### config.mk
export PLATFORM = asap7
export DESIGN_NAME = seq_div4
export DESIGN_NICKNAME = d
export VERILOG_FILES = /design/src/rtl/seq_div4_pkg.sv /design/src/rtl/seq_div4_sub_ripple.sv /design/src/rtl/seq_div4.sv
export SDC_FILE = /design/constraint.sdc
export NUM_CORES = 1
export LEC_CHECK = 0
export BUFFER_PORTS_ARGS = -buffer_cell BUFx3_ASAP7_75t_R
export CORE_MARGIN = 2
export CORE_UTILIZATION = 57
export CORNER = TC
export CTS_CLUSTER_SIZE = 10
export DETAILED_ROUTE_END_ITERATION = 8
export PLACE_DENSITY = 0.82
export SYNTH_ARGS = -nofsm -noshare
export SYNTH_HDL_FRONTEND = slang
export SYNTH_SLANG_ARGS = --single-unit
### constraint.sdc
# times in ps, capacitances in fF
create_clock -name clk -period 370 [get_ports clk]
set_input_delay 37 -clock clk [delete_from_list [all_inputs] [get_ports clk]]
set_output_delay 37 -clock clk [all_outputs]
set_load 3 [all_outputs]
### src/rtl/seq_div4_pkg.sv
// Shared definitions for the sequential restoring divider: FSM encodings
// and the default operand width.
package seq_div4_pkg;

    localparam int DEFAULT_WIDTH = 4;

    typedef enum logic [1:0] {
        ST_IDLE = 2'd0,
        ST_CALC = 2'd1,
        ST_DONE = 2'd2
    } state_t;

endpackage

### src/rtl/seq_div4_sub_ripple.sv
// Combinational ripple borrow-chain subtractor: d = a - b - bin, with the
// final borrow out of the top bit on bout.
module sub_ripple
    import seq_div4_pkg::*;
#(
    parameter int WIDTH = DEFAULT_WIDTH + 1
) (
    input  logic [WIDTH-1:0] a,
    input  logic [WIDTH-1:0] b,
    input  logic             bin,
    output logic [WIDTH-1:0] d,
    output logic             bout
);

    logic [WIDTH:0] borrow;

    assign borrow[0] = bin;

    for (genvar i = 0; i < WIDTH; i++) begin : g_bit
        assign d[i]          = a[i] ^ b[i] ^ borrow[i];
        assign borrow[i + 1] = (~a[i] & b[i]) | (~(a[i] ^ b[i]) & borrow[i]);
    end

    assign bout = borrow[WIDTH];

endmodule

### src/rtl/seq_div4.sv
// Sequential restoring divider: one quotient bit per clock via shift and
// trial subtraction, with quotient/remainder returned on a one-cycle done pulse.
module seq_div4
    import seq_div4_pkg::*;
#(
    parameter int WIDTH = DEFAULT_WIDTH
) (
    input  logic             clk,
    input  logic             rst_n,
    input  logic             start,
    input  logic [WIDTH-1:0] dividend,
    input  logic [WIDTH-1:0] divisor,
    output logic             busy,
    output logic             done,
    output logic [WIDTH-1:0] quotient,
    output logic [WIDTH-1:0] remainder,
    output logic             div_by_zero
);

    localparam int CW = $clog2(WIDTH + 1);
    localparam logic [CW-1:0] LAST_ITER = CW'(WIDTH - 1);

    state_t           state;
    logic [CW-1:0]    count;
    logic [WIDTH-1:0] rem_reg;
    logic [WIDTH-1:0] quo_reg;
    logic [WIDTH-1:0] dvsr;
    logic             zero_pend;

    logic [WIDTH:0]   shifted;
    logic [WIDTH:0]   diff;
    logic             bout;
    logic             borrow;
    logic [WIDTH-1:0] rem_next;
    logic [WIDTH-1:0] quo_next;

    // The stored partial remainder is always below the divisor, so it fits in
    // WIDTH bits; the shifted trial value needs the extra top bit.
    always_comb begin
        shifted  = {rem_reg, quo_reg[WIDTH-1]};
        borrow   = bout | diff[WIDTH];
        rem_next = borrow ? shifted[WIDTH-1:0] : diff[WIDTH-1:0];
        quo_next = {quo_reg[WIDTH-2:0], ~borrow};
    end

    sub_ripple #(
        .WIDTH(WIDTH + 1)
    ) u_sub (
        .a   (shifted),
        .b   ({1'b0, dvsr}),
        .bin (1'b0),
        .d   (diff),
        .bout(bout)
    );

    // Divide-by-zero still spends one CALC cycle, so its done pulse follows
    // the second edge after start; the dividend rides along in quo_reg.
    always_ff @(posedge clk) begin
        if (!rst_n) begin
            state       <= ST_IDLE;
            count       <= '0;
            rem_reg     <= '0;
            quo_reg     <= '0;
            dvsr        <= '0;
            zero_pend   <= 1'b0;
            busy        <= 1'b0;
            done        <= 1'b0;
            quotient    <= '0;
            remainder   <= '0;
            div_by_zero <= 1'b0;
        end else begin
            case (state)
                ST_IDLE: begin
                    done <= 1'b0;
                    if (start) begin
                        dvsr      <= divisor;
                        rem_reg   <= '0;
                        quo_reg   <= dividend;
                        count     <= '0;
                        zero_pend <= (divisor == '0);
                        busy      <= 1'b1;
                        state     <= ST_CALC;
                    end
                end
                ST_CALC: begin
                    if (zero_pend) begin
                        quotient    <= '1;
                        remainder   <= quo_reg;
                        div_by_zero <= 1'b1;
                        done        <= 1'b1;
                        state       <= ST_DONE;
                    end else begin
                        rem_reg <= rem_next;
                        quo_reg <= quo_next;
                        count   <= count + 1'b1;
                        if (count == LAST_ITER) begin
                            quotient    <= quo_next;
                            remainder   <= rem_next;
                            div_by_zero <= 1'b0;
                            done        <= 1'b1;
                            state       <= ST_DONE;
                        end
                    end
                end
                ST_DONE: begin
                    done  <= 1'b0;
                    busy  <= 1'b0;
                    state <= ST_IDLE;
                end
                default: begin
                    done  <= 1'b0;
                    busy  <= 1'b0;
                    state <= ST_IDLE;
                end
            endcase
        end
    end

endmodule

==> results of run 1 <==
[per-stage QoR]
stage,util [%],std cells,setup WS [ps],instance area [sq um]
2_1_floorplan,-,165,31.35,22.07
3_3_place_gp,67.07,224,37.31,24.52
3_5_place_dp,67.07,224,25.20,24.52
4_1_cts,69.26,232,23.39,25.33
5_1_grt,69.26,232,13.69,25.33
6_report,69.26,232,24.47,25.33
[cells in the final DEF (no fill, tap or decap), types with 2 or more instances in the layout]
master and n:
AND2x2 6, AND2x4 2, AND3x1 9, AND4x1 3
AO21x1 12, AO32x1 5, AO33x2 2, AOI21x1 2
AOI221x1 3, BUFx2 5, BUFx3 23, BUFx4f 2
DFFHQNx1 29, FAx1 3, INVx1 27, NAND2x1 6
NAND2x2 2, NOR2x1 2, OA211x2 13, OA21x2 6
OR2x2 5, OR3x1 4, OR4x1 2, XNOR2x1 2
[synthesized netlist by cell type (3+ instances only)]
cell / n / area share (%)
AND2x2: 6 / 2.4
AND3x1: 9 / 3.6
AND4x1: 3 / 1.4
AO21x1: 12 / 4.8
AO32x1: 5 / 2.6
AOI221x1: 3 / 2.8
DFFHQNx1: 29 / 38
FAx1: 3 / 2.8
INVx1: 27 / 5.4
NAND2x1: 6 / 2.4
OA211x2: 13 / 6.9
OA21x2: 6 / 2.8
OR2x2: 5 / 2.0
OR3x1: 4 / 1.6
[routing by layer]
| metal | GRT usage, % | routed length (microns) |
|---|---|---|
| M7 | 0 | 0 |
| M2 | 10.39 | 158 |
| M6 | 0 | 0 |
| M3 | 9.629 | 199 |
| M5 | 1.800 | 13 |
| M4 | 3.060 | 48 |
[power breakdown]
part / internal (uW) / switching (uW) / leakage (uW)
clock: 34.7 / 33.4 / 0.000921
combinational: 31.7 / 32.9 / 0.0144
sequential: 101 / 5.04 / 0.00646
[worst max-delay path by stage]
stage	depth (start not counted)	slack, ps	endpoint	startpoint
6_report	10	24	remainder[2]	dvsr[0]
2_1_floorplan	9	31	rem_reg[0]	quo_reg[3]
4_1_cts	10	23	remainder[1]	dvsr[0]
3_5_place_dp	10	25	rem_reg[0]	dvsr[0]
3_3_place_gp	10	37	rem_reg[0]	dvsr[0]
5_1_grt	10	14	remainder[2]	dvsr[0]
[logic make-up (layout without fill, tap and decap cells)]
family / after synthesis / after routing
AO/OA/AOI/OAI: 47 / 47
XOR/XNOR: 3 / 3
adder cells (fa/ha/maj): 3 / 3
buffers and inverters: 37 / 60
flip-flops: 29 / 29
AND/OR/NAND/NOR: 46 / 46
[final cells by class]
cell class | instances | area share (%)
Tap cell | 44 | 5.066
Clock buffer | 8 | 3.166
Sequential cell | 29 | 33.39
Timing Repair Buffer | 23 | 7.945
Multi-Input combinational cell | 99 | 45.25
Inverter | 29 | 5.181
==> metrics.md, run 1 <==
| Metric | Value |
|---|---|
| Hpwl dp | `~320 microns` |
| Site Rows | `22` |
| Num CTS Buffers | `5` |
| Skew-Pair Late Insertion Delay | `51 ps` |
| Largest net degree at the start of global routing | `29` |
| DRT Wirelength | `between 400 and 500 microns` |
| Pre-antenna DRT Iters | `3` |
| Detailed-route wire length per cell | `approximately 1.8 microns` |
| Layout cell share with drive strength beyond 1 | `about two fifths` |
| Crit path cell chain | `INVx1, AND2x2, FAx1, INVx1, FAx1, FAx1, XNOR2x1, AND2x2, OR3x1, AO32x1` |
| Final-stage net count | `201` |
| Clk_skew | `~4.7 ps` |
| Core area | `between 30 and 40 sq um` |
| Yosys warning count | `1` |
| HP Class | `input port to flip-flop` |
| Adder-cell share of the synthesized area | `2.774%` |
| Worst hold slack | `approximately 13 ps` |
| Area of the multi-input gates | `around 11 sq um` |
| Number of fill cells | `approximately 200` |
| R2r setup slk | `about 24 ps` |
| Power Density | `roughly 9400 mW/mm^2` |
| Vias | `1551` |
| R2r worst-path depth | `10` |
| Setup TNS | `0 ps` |
| Final hold vios | `0` |
| R2R Path End | `remainder[2]` |
| Die H | `10.22 microns` |
| Max VDD drop | `~2.6 mV` |
| ANT cells | `0` |
| Hold Path Origin | `divisor[3]` |
| Area Overhead vs Synth | `14.73%` |
| Worst Hold Path EP | `dvsr[3]` |
| CP Class | `flip-flop to flip-flop` |
| IO Pins | `22` |
| Synth Cell Area | `roughly 22 sq um` |
| Post-synthesis xor/xnor area fraction | `about 2.3%` |
| RSZ-0062 raised after global routing | `no` |
| Crit-path max cell delay | `roughly 60 ps` |
| Synthesized instance count | `~170` |
| Die X | `roughly 10 microns` |
| Status | `finished, final reports clean` |
| Seq cells post-synth | `29` |
| Leak pwr | `~0.022 uW` |
| Max cap viols | `0` |
| ANT nets after route | `0` |
| Final count of pins violating max slew | `0` |
| CTS max path bufs | `2` |
| Critical Path Sink Type | `flip-flop` |
| Post-CTS Setup Bufs | `0` |
| # setup viols final | `0` |
| CP dominant cell by count | `FAx1` |
| Critical Path RT | `420 ps` |
| Seq/Total Area, Yosys | `about two fifths` |
| Register clock-pin slew on the reported worst setup and hold paths | `between 30 and 40 ps` |
| Cts repair resizes | `0` |
| CP arrival | `396 ps` |
| Hold Path Stages | `2` |
| Fraction of registers with async set/reset | `0%` |
| Least-Margin Pin Slew | `about 160 ps` |
| GRT Overall Usage | `approximately 5.1%` |
| Port Buffer Count | `21` |
| H-Tree Depth | `2` |
| Final min period | `approximately 350 ps` |
| Initial drt markers | `43` |
| Synth cell types | `37` |
| Buffer and inverter count on the worst path | `2` |
| Simple-Gate Fraction of Synth Area | `21.33%` |
| Achievable clock frequency | `slightly below 3000 MHz` |
| Via density per instance | `6.685` |
| Clock Sinks | `29` |
| Final worst-path cycle share | `between 90% and 100%` |
| Slowest-stage cell, CP | `DFFHQNx1` |
| Remaining DRCs | `0` |
| CTS tree | `done` |
| Root Driver | `BUFx2` |
| GRT overflow | `0` |
| First-pass GRT wire length | `~670 microns` |
| Main combinational cell family by area after synthesis | `compound AO/OA/AOI/OAI gates` |
| Worst setup SP type | `flip-flop` |
| Cell family with most CP delay | `adder cells` |
| # hold bufs at CTS | `0` |
| Register area | `around 8.5 sq um` |
| Vias in the first global route | `between 1000 and 1500` |
| Syn_area_per_cell | `roughly 0.13 sq um` |
| Worst R2R Start | `dvsr[0]` |
| Prevailing post-synth register cell | `DFFHQNx1` |
| CP max FO | `5` |
| Total power | `approximately 240 uW` |
| Rel. slew slack | `around half` |
| Initial Utilization | `around three fifths` |
| Die ar. | `104.5 sq um` |
| Syn_nets | `179` |
| GPL Wtd Cong | `0.5183` |
| Compound-cell area share of the yosys netlist | `between 20% and 30%` |
Power figures use the tool's default switching activity.
==> run 2: changes to the inputs <==
==> constraint.sdc (replaced) <==
# times in ps, capacitances in fF
create_clock -name clk -period 350 [get_ports clk]
set_input_delay 35 -clock clk [delete_from_list [all_inputs] [get_ports clk]]
set_output_delay 35 -clock clk [all_outputs]
set_load 3 [all_outputs]
==> run 2 against run 1 <==
Effect of this change:
- global-route usage grew 0.12 points
- wire length grew 1.4%
- clock skew shrank 0.65 ps
- critical path type unchanged
- sequential power grew 7%
- utilization grew 0.92 points
- sequential cell count is the same
- largest power group unchanged
- sequential share of layout area shrank 0.44 points
- register-to-register slack lost 19 ps
- fmax grew 0.39%
==> metrics.md, run 2 (same netlist as run 1, synthesis figures left out) <==
| Metric | Value |
|---|---|
| Worst setup SP type | `flip-flop (unchanged)` |
| ANT nets after route | `0 (unchanged)` |
| Die ar. | `104.5 sq um (unchanged)` |
| CP dominant cell by count | `FAx1 (unchanged)` |
| Site Rows | `22 (unchanged)` |
| Via density per instance | `6.766 (was 6.685)` |
| Vias in the first global route | `1437 (was 1412)` |
| Critical Path RT | `396 ps (was 420 ps)` |
| Slowest-stage cell, CP | `DFFHQNx1 (unchanged)` |
| Hold Path Origin | `divisor[1] (was divisor[3])` |
| RSZ-0062 raised after global routing | `yes (was no)` |
| Die X | `10.22 microns (unchanged)` |
| Most frequent cells in the layout | `29 x DFFHQNx1, 26 x INVx1, 26 x BUFx3 (was 29 x DFFHQNx1, 27 x INVx1, 23 x BUFx3)` |
| Vias | `1590 (was 1551)` |
| # setup viols final | `0 (unchanged)` |
| CP max FO | `5 (unchanged)` |
| Fin area | `25.66 sq um (was 25.33 sq um)` |
| Clk_skew | `4.048 ps (was 4.695 ps)` |
| GPL Wtd Cong | `0.5183 (unchanged)` |
| Register clock-pin slew on the reported worst setup and hold paths | `29 ps (was 31 ps)` |
| GRT Overall Usage | `5.198% (was 5.081%)` |
| Achievable clock frequency | `2905 MHz (was 2894 MHz)` |
| Initial drt markers | `48 (was 43)` |
| ANT cells | `0 (unchanged)` |
| Die H | `10.22 microns (unchanged)` |
| Hpwl dp | `320 microns (was 318.3 microns)` |
| CTS max path bufs | `2 (unchanged)` |
| Rel. slew slack | `57.24% (was 49.92%)` |
| GRT overflow | `0 (unchanged)` |
| Power Density | `9882 mW/mm^2 (was 9440 mW/mm^2)` |
| Final min period | `344.2 ps (was 345.5 ps)` |
| Crit path cell chain | `INVx2, AND2x4, FAx1, INVx1, FAx1, FAx1, XOR2x2, AND2x4, OR3x1, AO33x2 (was INVx1, AND2x2, FAx1, INVx1, FAx1, FAx1, XNOR2x1, AND2x2, OR3x1, AO32x1)` |
| Remaining DRCs | `0 (unchanged)` |
| Num CTS Buffers | `5 (unchanged)` |
| Most common cell after layout, fill and taps aside | `DFFHQNx1 (unchanged)` |
| Root Driver | `BUFx2 (unchanged)` |
| # hold bufs at CTS | `0 (unchanged)` |
| Post-layout util | `70.18% (was 69.26%)` |
| CP startpoint | `dvsr[0] (unchanged)` |
| Hold Path Stages | `2 (unchanged)` |
| IO Pins | `22 (unchanged)` |
| Max VDD drop | `3.153 mV (was 2.590 mV)` |
| Final-stage net count | `204 (was 201)` |
| HP Class | `input port to flip-flop (unchanged)` |
| Max Used Layer | `M5 (unchanged)` |
| CTS tree | `done (unchanged)` |
| Clock Sinks | `29 (unchanged)` |
| Final worst-path cycle share | `98.34% (was 93.39%)` |
| Core area | `36.57 sq um (unchanged)` |
| Skew-Pair Late Insertion Delay | `50 ps (was 51 ps)` |
| Detailed-route wire length per cell | `1.813 microns (was 1.810 microns)` |
| Max cap viols | `0 (unchanged)` |
| Pre-antenna DRT Iters | `4 (was 3)` |
| Total power | `253.6 uW (was 239.1 uW)` |
| Status | `finished, final reports clean (unchanged)` |
| M4 WL | `44 microns (was 48 microns)` |
| First-pass GRT wire length | `682 microns (was 667 microns)` |
| Worst R2R Start | `dvsr[0] (unchanged)` |
| Initial Utilization | `60.37% (unchanged)` |
| Layout cell share with drive strength beyond 1 | `41.88% (was 40.43%)` |
| Final count of pins violating max slew | `0 (unchanged)` |
| DRT Wirelength | `426 microns (was 420 microns)` |
| Least-Margin Pin Slew | `136.8 ps (was 160.3 ps)` |
| Final hold vios | `0 (unchanged)` |
| CP Class | `flip-flop to flip-flop (unchanged)` |
| Port Buffer Count | `21 (unchanged)` |
| Placed cell area | `24.61 sq um (was 24.52 sq um)` |
| Placed Cells | `225 (was 224)` |
| CP arrival | `390 ps (was 396 ps)` |
| Final Non-Filler Cells | `235 (was 232)` |
| M3 wire length | `214 microns (was 199 microns)` |
| Critical Path Sink Type | `flip-flop (unchanged)` |
| H-Tree Depth | `2 (unchanged)` |
| Crit-path max cell delay | `62 ps (was 60 ps)` |
| Area Overhead vs Synth | `16.25% (was 14.73%)` |
| Largest net degree at the start of global routing | `29 (unchanged)` |
| Leak pwr | `0.02245 uW (was 0.02182 uW)` |
| R2r worst-path depth | `10 (unchanged)` |
| M2 WL | `157 microns (was 158 microns)` |
==> run 2: what timing repair did <==
item | 4_1_cts | 5_1_grt
setup buffers | 0 | 2
setup endpoints to repair | 0 | 7
gates resized for setup | 0 | 2
==> run 2: area by class of cell <==
type | instances | area (sq um)
fillers | 182 | 10.91
well taps | 44 | 1.283
inverters | 29 | 1.327
repair buffers | 26 | 2.274
flip-flops and latches | 29 | 8.456
multi-input cells | 99 | 11.52
clock buffers | 8 | 0.8019
==> run 2: final timing paths <==
check / endpoint / slack (ps)
setup / recovery: remainder[0] / 6
hold / removal: dvsr[1] / 12
hold reg to reg: quotient[3] / 58
setup reg to reg: remainder[0] / 6
==> run 2: report_power, final <==
| group | internal, uW | switching, uW | total [uW] |
|---|---|---|---|
| clock network | 36.7 | 34.3 | 70.9 |
| logic | 34.6 | 35.5 | 70.1 |
| registers | 107 | 5.41 | 113 |
==> run 2: routing by layer <==
layer	up-vias	GRT usage (%)
M7	-	0
M5	0	1.514
M3	103	10.09
M2	858	11.26
M6	0	0
M1	615	-
M4	14	2.424
==> run 2: critical path: cells and delay by family (launching register included) <==
kind	cells	cell delay [ps]
AND/OR/NAND/NOR	3	73
adder cells (fa/ha/maj)	3	90
buffers and inverters	2	31
flip-flops	1	62
AO/OA/AOI/OAI	1	37
XOR/XNOR	1	46
==> run 2: metrics by stage <==
| step | setup slack (ps) | TNS, ps | hold slack (ps) |
|---|---|---|---|
| 6_report | 5.800 | 0 | 11.96 |
| 5_1_grt | -3.342 | -3.342 | 9.304 |
| 4_1_cts | 3.729 | 0 | 11.45 |
| 3_5_place_dp | 8.435 | 0 | 59.18 |
| 3_3_place_gp | 17.43 | 0 | 57.93 |
| 2_1_floorplan | 11.35 | 0 | 54.40 |
==> run 3: changes to the inputs <==
--- a/config.mk
+++ b/config.mk
@@ -6,12 +6,14 @@
 export NUM_CORES = 1
 export LEC_CHECK = 0
 export BUFFER_PORTS_ARGS = -buffer_cell BUFx3_ASAP7_75t_R
+export CELL_PAD_IN_SITES_DETAIL_PLACEMENT = 0
+export CELL_PAD_IN_SITES_GLOBAL_PLACEMENT = 1
 export CORE_MARGIN = 2
-export CORE_UTILIZATION = 57
+export CORE_UTILIZATION = 46
 export CORNER = TC
 export CTS_CLUSTER_SIZE = 10
 export DETAILED_ROUTE_END_ITERATION = 8
-export PLACE_DENSITY = 0.82
+export PLACE_DENSITY = 0.83
 export SYNTH_ARGS = -nofsm -noshare
 export SYNTH_HDL_FRONTEND = slang
 export SYNTH_SLANG_ARGS = --single-unit
==> run 3 against run 2 <==
Effect of this change:
- clock skew increased by 1.3 ps
- first-iteration DRC count grew 2.1%
- sequential cell count is the same
- clock power fell by 7.5%
- via count shrank 4.8%
- worst setup slack worse by 1.6 ps
- fmax is 0.47% lower
- highest routed layer unchanged
- hold slack got worse by 0.26 ps
==> metrics.md, run 3 (same netlist as run 1, synthesis figures left out) <==
| Metric | Value |
|---|---|
| Core area | `46.29 sq um (was 36.57 sq um)` |
| ANT nets after route | `0 (unchanged)` |
| Power Density | `9610 mW/mm^2 (was 9882 mW/mm^2)` |
| Worst hold slack | `11.69 ps (was 11.96 ps)` |
| Register clock-pin slew on the reported worst setup and hold paths | `30 ps (was 29 ps)` |
| Worst Hold Path EP | `dvsr[2] (was dvsr[1])` |
| Max VDD drop | `1.746 mV (was 3.153 mV)` |
| Status | `finished, final reports clean (unchanged)` |
| Hold Path Origin | `divisor[2] (was divisor[1])` |
| CP Class | `flip-flop to flip-flop (unchanged)` |
| Via density per instance | `6.282 (was 6.766)` |
| Pre-antenna DRT Iters | `4 (unchanged)` |
| RSZ-0062 raised after global routing | `yes (unchanged)` |
| DRT Wirelength | `432 microns (was 426 microns)` |
| Crit-path max cell delay | `62 ps (about the same)` |
| Skew-Pair Late Insertion Delay | `52 ps (was 50 ps)` |
| CP max FO | `5 (unchanged)` |
| CTS max path bufs | `2 (unchanged)` |
| Leak pwr | `0.02233 uW (was 0.02245 uW)` |
| M2 WL | `162 microns (was 157 microns)` |
| Site Rows | `25 (was 22)` |
| CTS tree | `done (unchanged)` |
| Final hold vios | `0 (unchanged)` |
| CP dominant cell by count | `FAx1 (unchanged)` |
| M3 wire length | `210 microns (was 214 microns)` |
| Number of fill cells | `246 (was 182)` |
| Final worst-path cycle share | `98.81% (was 98.34%)` |
| Crit path cell chain | `INVx2, AND2x4, FAx1, INVx1, FAx1, FAx1, XOR2x2, AND2x4, OR3x1, AO33x2 (unchanged)` |
| H-Tree Depth | `2 (unchanged)` |
| Buffer and inverter count on the worst path | `2 (unchanged)` |
| Max cap viols | `0 (unchanged)` |
| CP arrival | `394 ps (was 390 ps)` |
| ANT cells | `0 (unchanged)` |
| Most common cell after layout, fill and taps aside | `DFFHQNx1 (unchanged)` |
| Final-stage net count | `204 (unchanged)` |
| Rel. slew slack | `61.54% (was 57.24%)` |
| Vias in the first global route | `1476 (was 1437)` |
| Area Overhead vs Synth | `16.65% (was 16.25%)` |
| Port Buffer Count | `21 (unchanged)` |
| Cell family with most CP delay | `adder cells (unchanged)` |
| # setup viols final | `0 (unchanged)` |
| Die ar. | `119.4 sq um (was 104.5 sq um)` |
| Final count of pins violating max slew | `0 (unchanged)` |
| GRT Overall Usage | `4.454% (was 5.198%)` |
| # hold bufs at CTS | `0 (unchanged)` |
| Largest net degree at the start of global routing | `29 (unchanged)` |
| Detailed-route wire length per cell | `1.793 microns (was 1.813 microns)` |
| Vias | `1514 (was 1590)` |
| Critical Path RT | `398 ps (was 396 ps)` |
| M4 WL | `44 microns (unchanged)` |
| R2r worst-path depth | `10 (unchanged)` |
| Achievable clock frequency | `2892 MHz (was 2905 MHz)` |
| Layout cell share with drive strength beyond 1 | `41.88% (unchanged)` |
| Num CTS Buffers | `5 (unchanged)` |
| R2r setup slk | `4 ps (was 6 ps)` |
| Hpwl dp | `330.7 microns (was 320 microns)` |
| Worst R2R Start | `dvsr[0] (unchanged)` |
| Slowest-stage cell, CP | `DFFHQNx1 (unchanged)` |
| Least-Margin Pin Slew | `123.1 ps (was 136.8 ps)` |
| Root Driver | `BUFx2 (unchanged)` |
| Critical Path Sink Type | `flip-flop (unchanged)` |
| GRT overflow | `0 (unchanged)` |
| Worst setup SP type | `flip-flop (unchanged)` |
| Die X | `10.93 microns (was 10.22 microns)` |
| Initial drt markers | `49 (was 48)` |
| Most frequent cells in the layout | `29 x DFFHQNx1, 26 x INVx1, 26 x BUFx3 (unchanged)` |
| Setup TNS | `0 ps (unchanged)` |
| GPL Wtd Cong | `0.4987 (was 0.5183)` |
| Final min period | `345.8 ps (was 344.2 ps)` |
| First-pass GRT wire length | `701 microns (was 682 microns)` |
| HP Class | `input port to flip-flop (unchanged)` |
| R2R Path End | `remainder[0] (unchanged)` |
| Hold Path Stages | `2 (unchanged)` |
| Die H | `10.93 microns (was 10.22 microns)` |
| Initial Utilization | `47.69% (was 60.37%)` |
| Remaining DRCs | `0 (unchanged)` |
| Clk_skew | `5.336 ps (was 4.048 ps)` |
| IO Pins | `22 (unchanged)` |
| Clock Sinks | `29 (unchanged)` |
[run 3: final cells by class]
type                    count  area [sq um]  share of cell area [%]
multi-input cells          99         11.52                   44.73
flip-flops and latches     29         8.456                   32.84
repair buffers             26         2.274                   8.834
well taps                  50         1.458                   5.663
inverters                  29         1.327                   5.153
clock buffers               6        0.5686                   2.208
clock inverters             2        0.1458                  0.5663
[run 3: power breakdown]
part           switching [uW]  internal [uW]  total (uW)
sequential               5.36            107         112
combinational            34.8           34.6        69.4
clock                    36.9           28.8        65.6
total                    77.0            170         247
[run 3: stage by stage]
step	cell area [sq um]	utilization, %	instances	setup slack, ps	power, uW
after floorplan	22.07	-	165	11.35	174.6
after global placement	24.79	53.54	231	15.34	183.9
after detailed placement	24.79	53.54	231	5.609	184.6
after CTS	25.50	55.09	239	3.055	246.5
after global routing	25.75	55.62	241	-4.036	254.8
final	25.75	55.62	241	4.173	247.4
[run 3: what timing repair did]
action                     CTS  global route
hold endpoints to repair     0             0
setup endpoints to repair    0             7
gates resized for setup      0             2
setup buffers                0             2
[run 3: how the worst max path moves through the flow]
stage	from	to	cells past startpoint	slack (ps)
global route	dvsr[0]	remainder[0]	10	-4
global placement	dvsr[0]	rem_reg[1]	10	15
detailed placement	dvsr[0]	rem_reg[1]	10	6
finish	dvsr[0]	remainder[0]	10	4
floorplan	quo_reg[3]	rem_reg[0]	9	11
CTS	dvsr[0]	remainder[0]	10	3
[run 3: per-layer routing]
metal  vias up  global-route usage, %  share of wire, %
M1         613                      -                 -
M2         797                  9.677                38
M3          91                  8.457                49
M4          13                  2.211                10
M5           0                  1.323               3.5
M6           0                      0                 0
M7           -                      0                 0
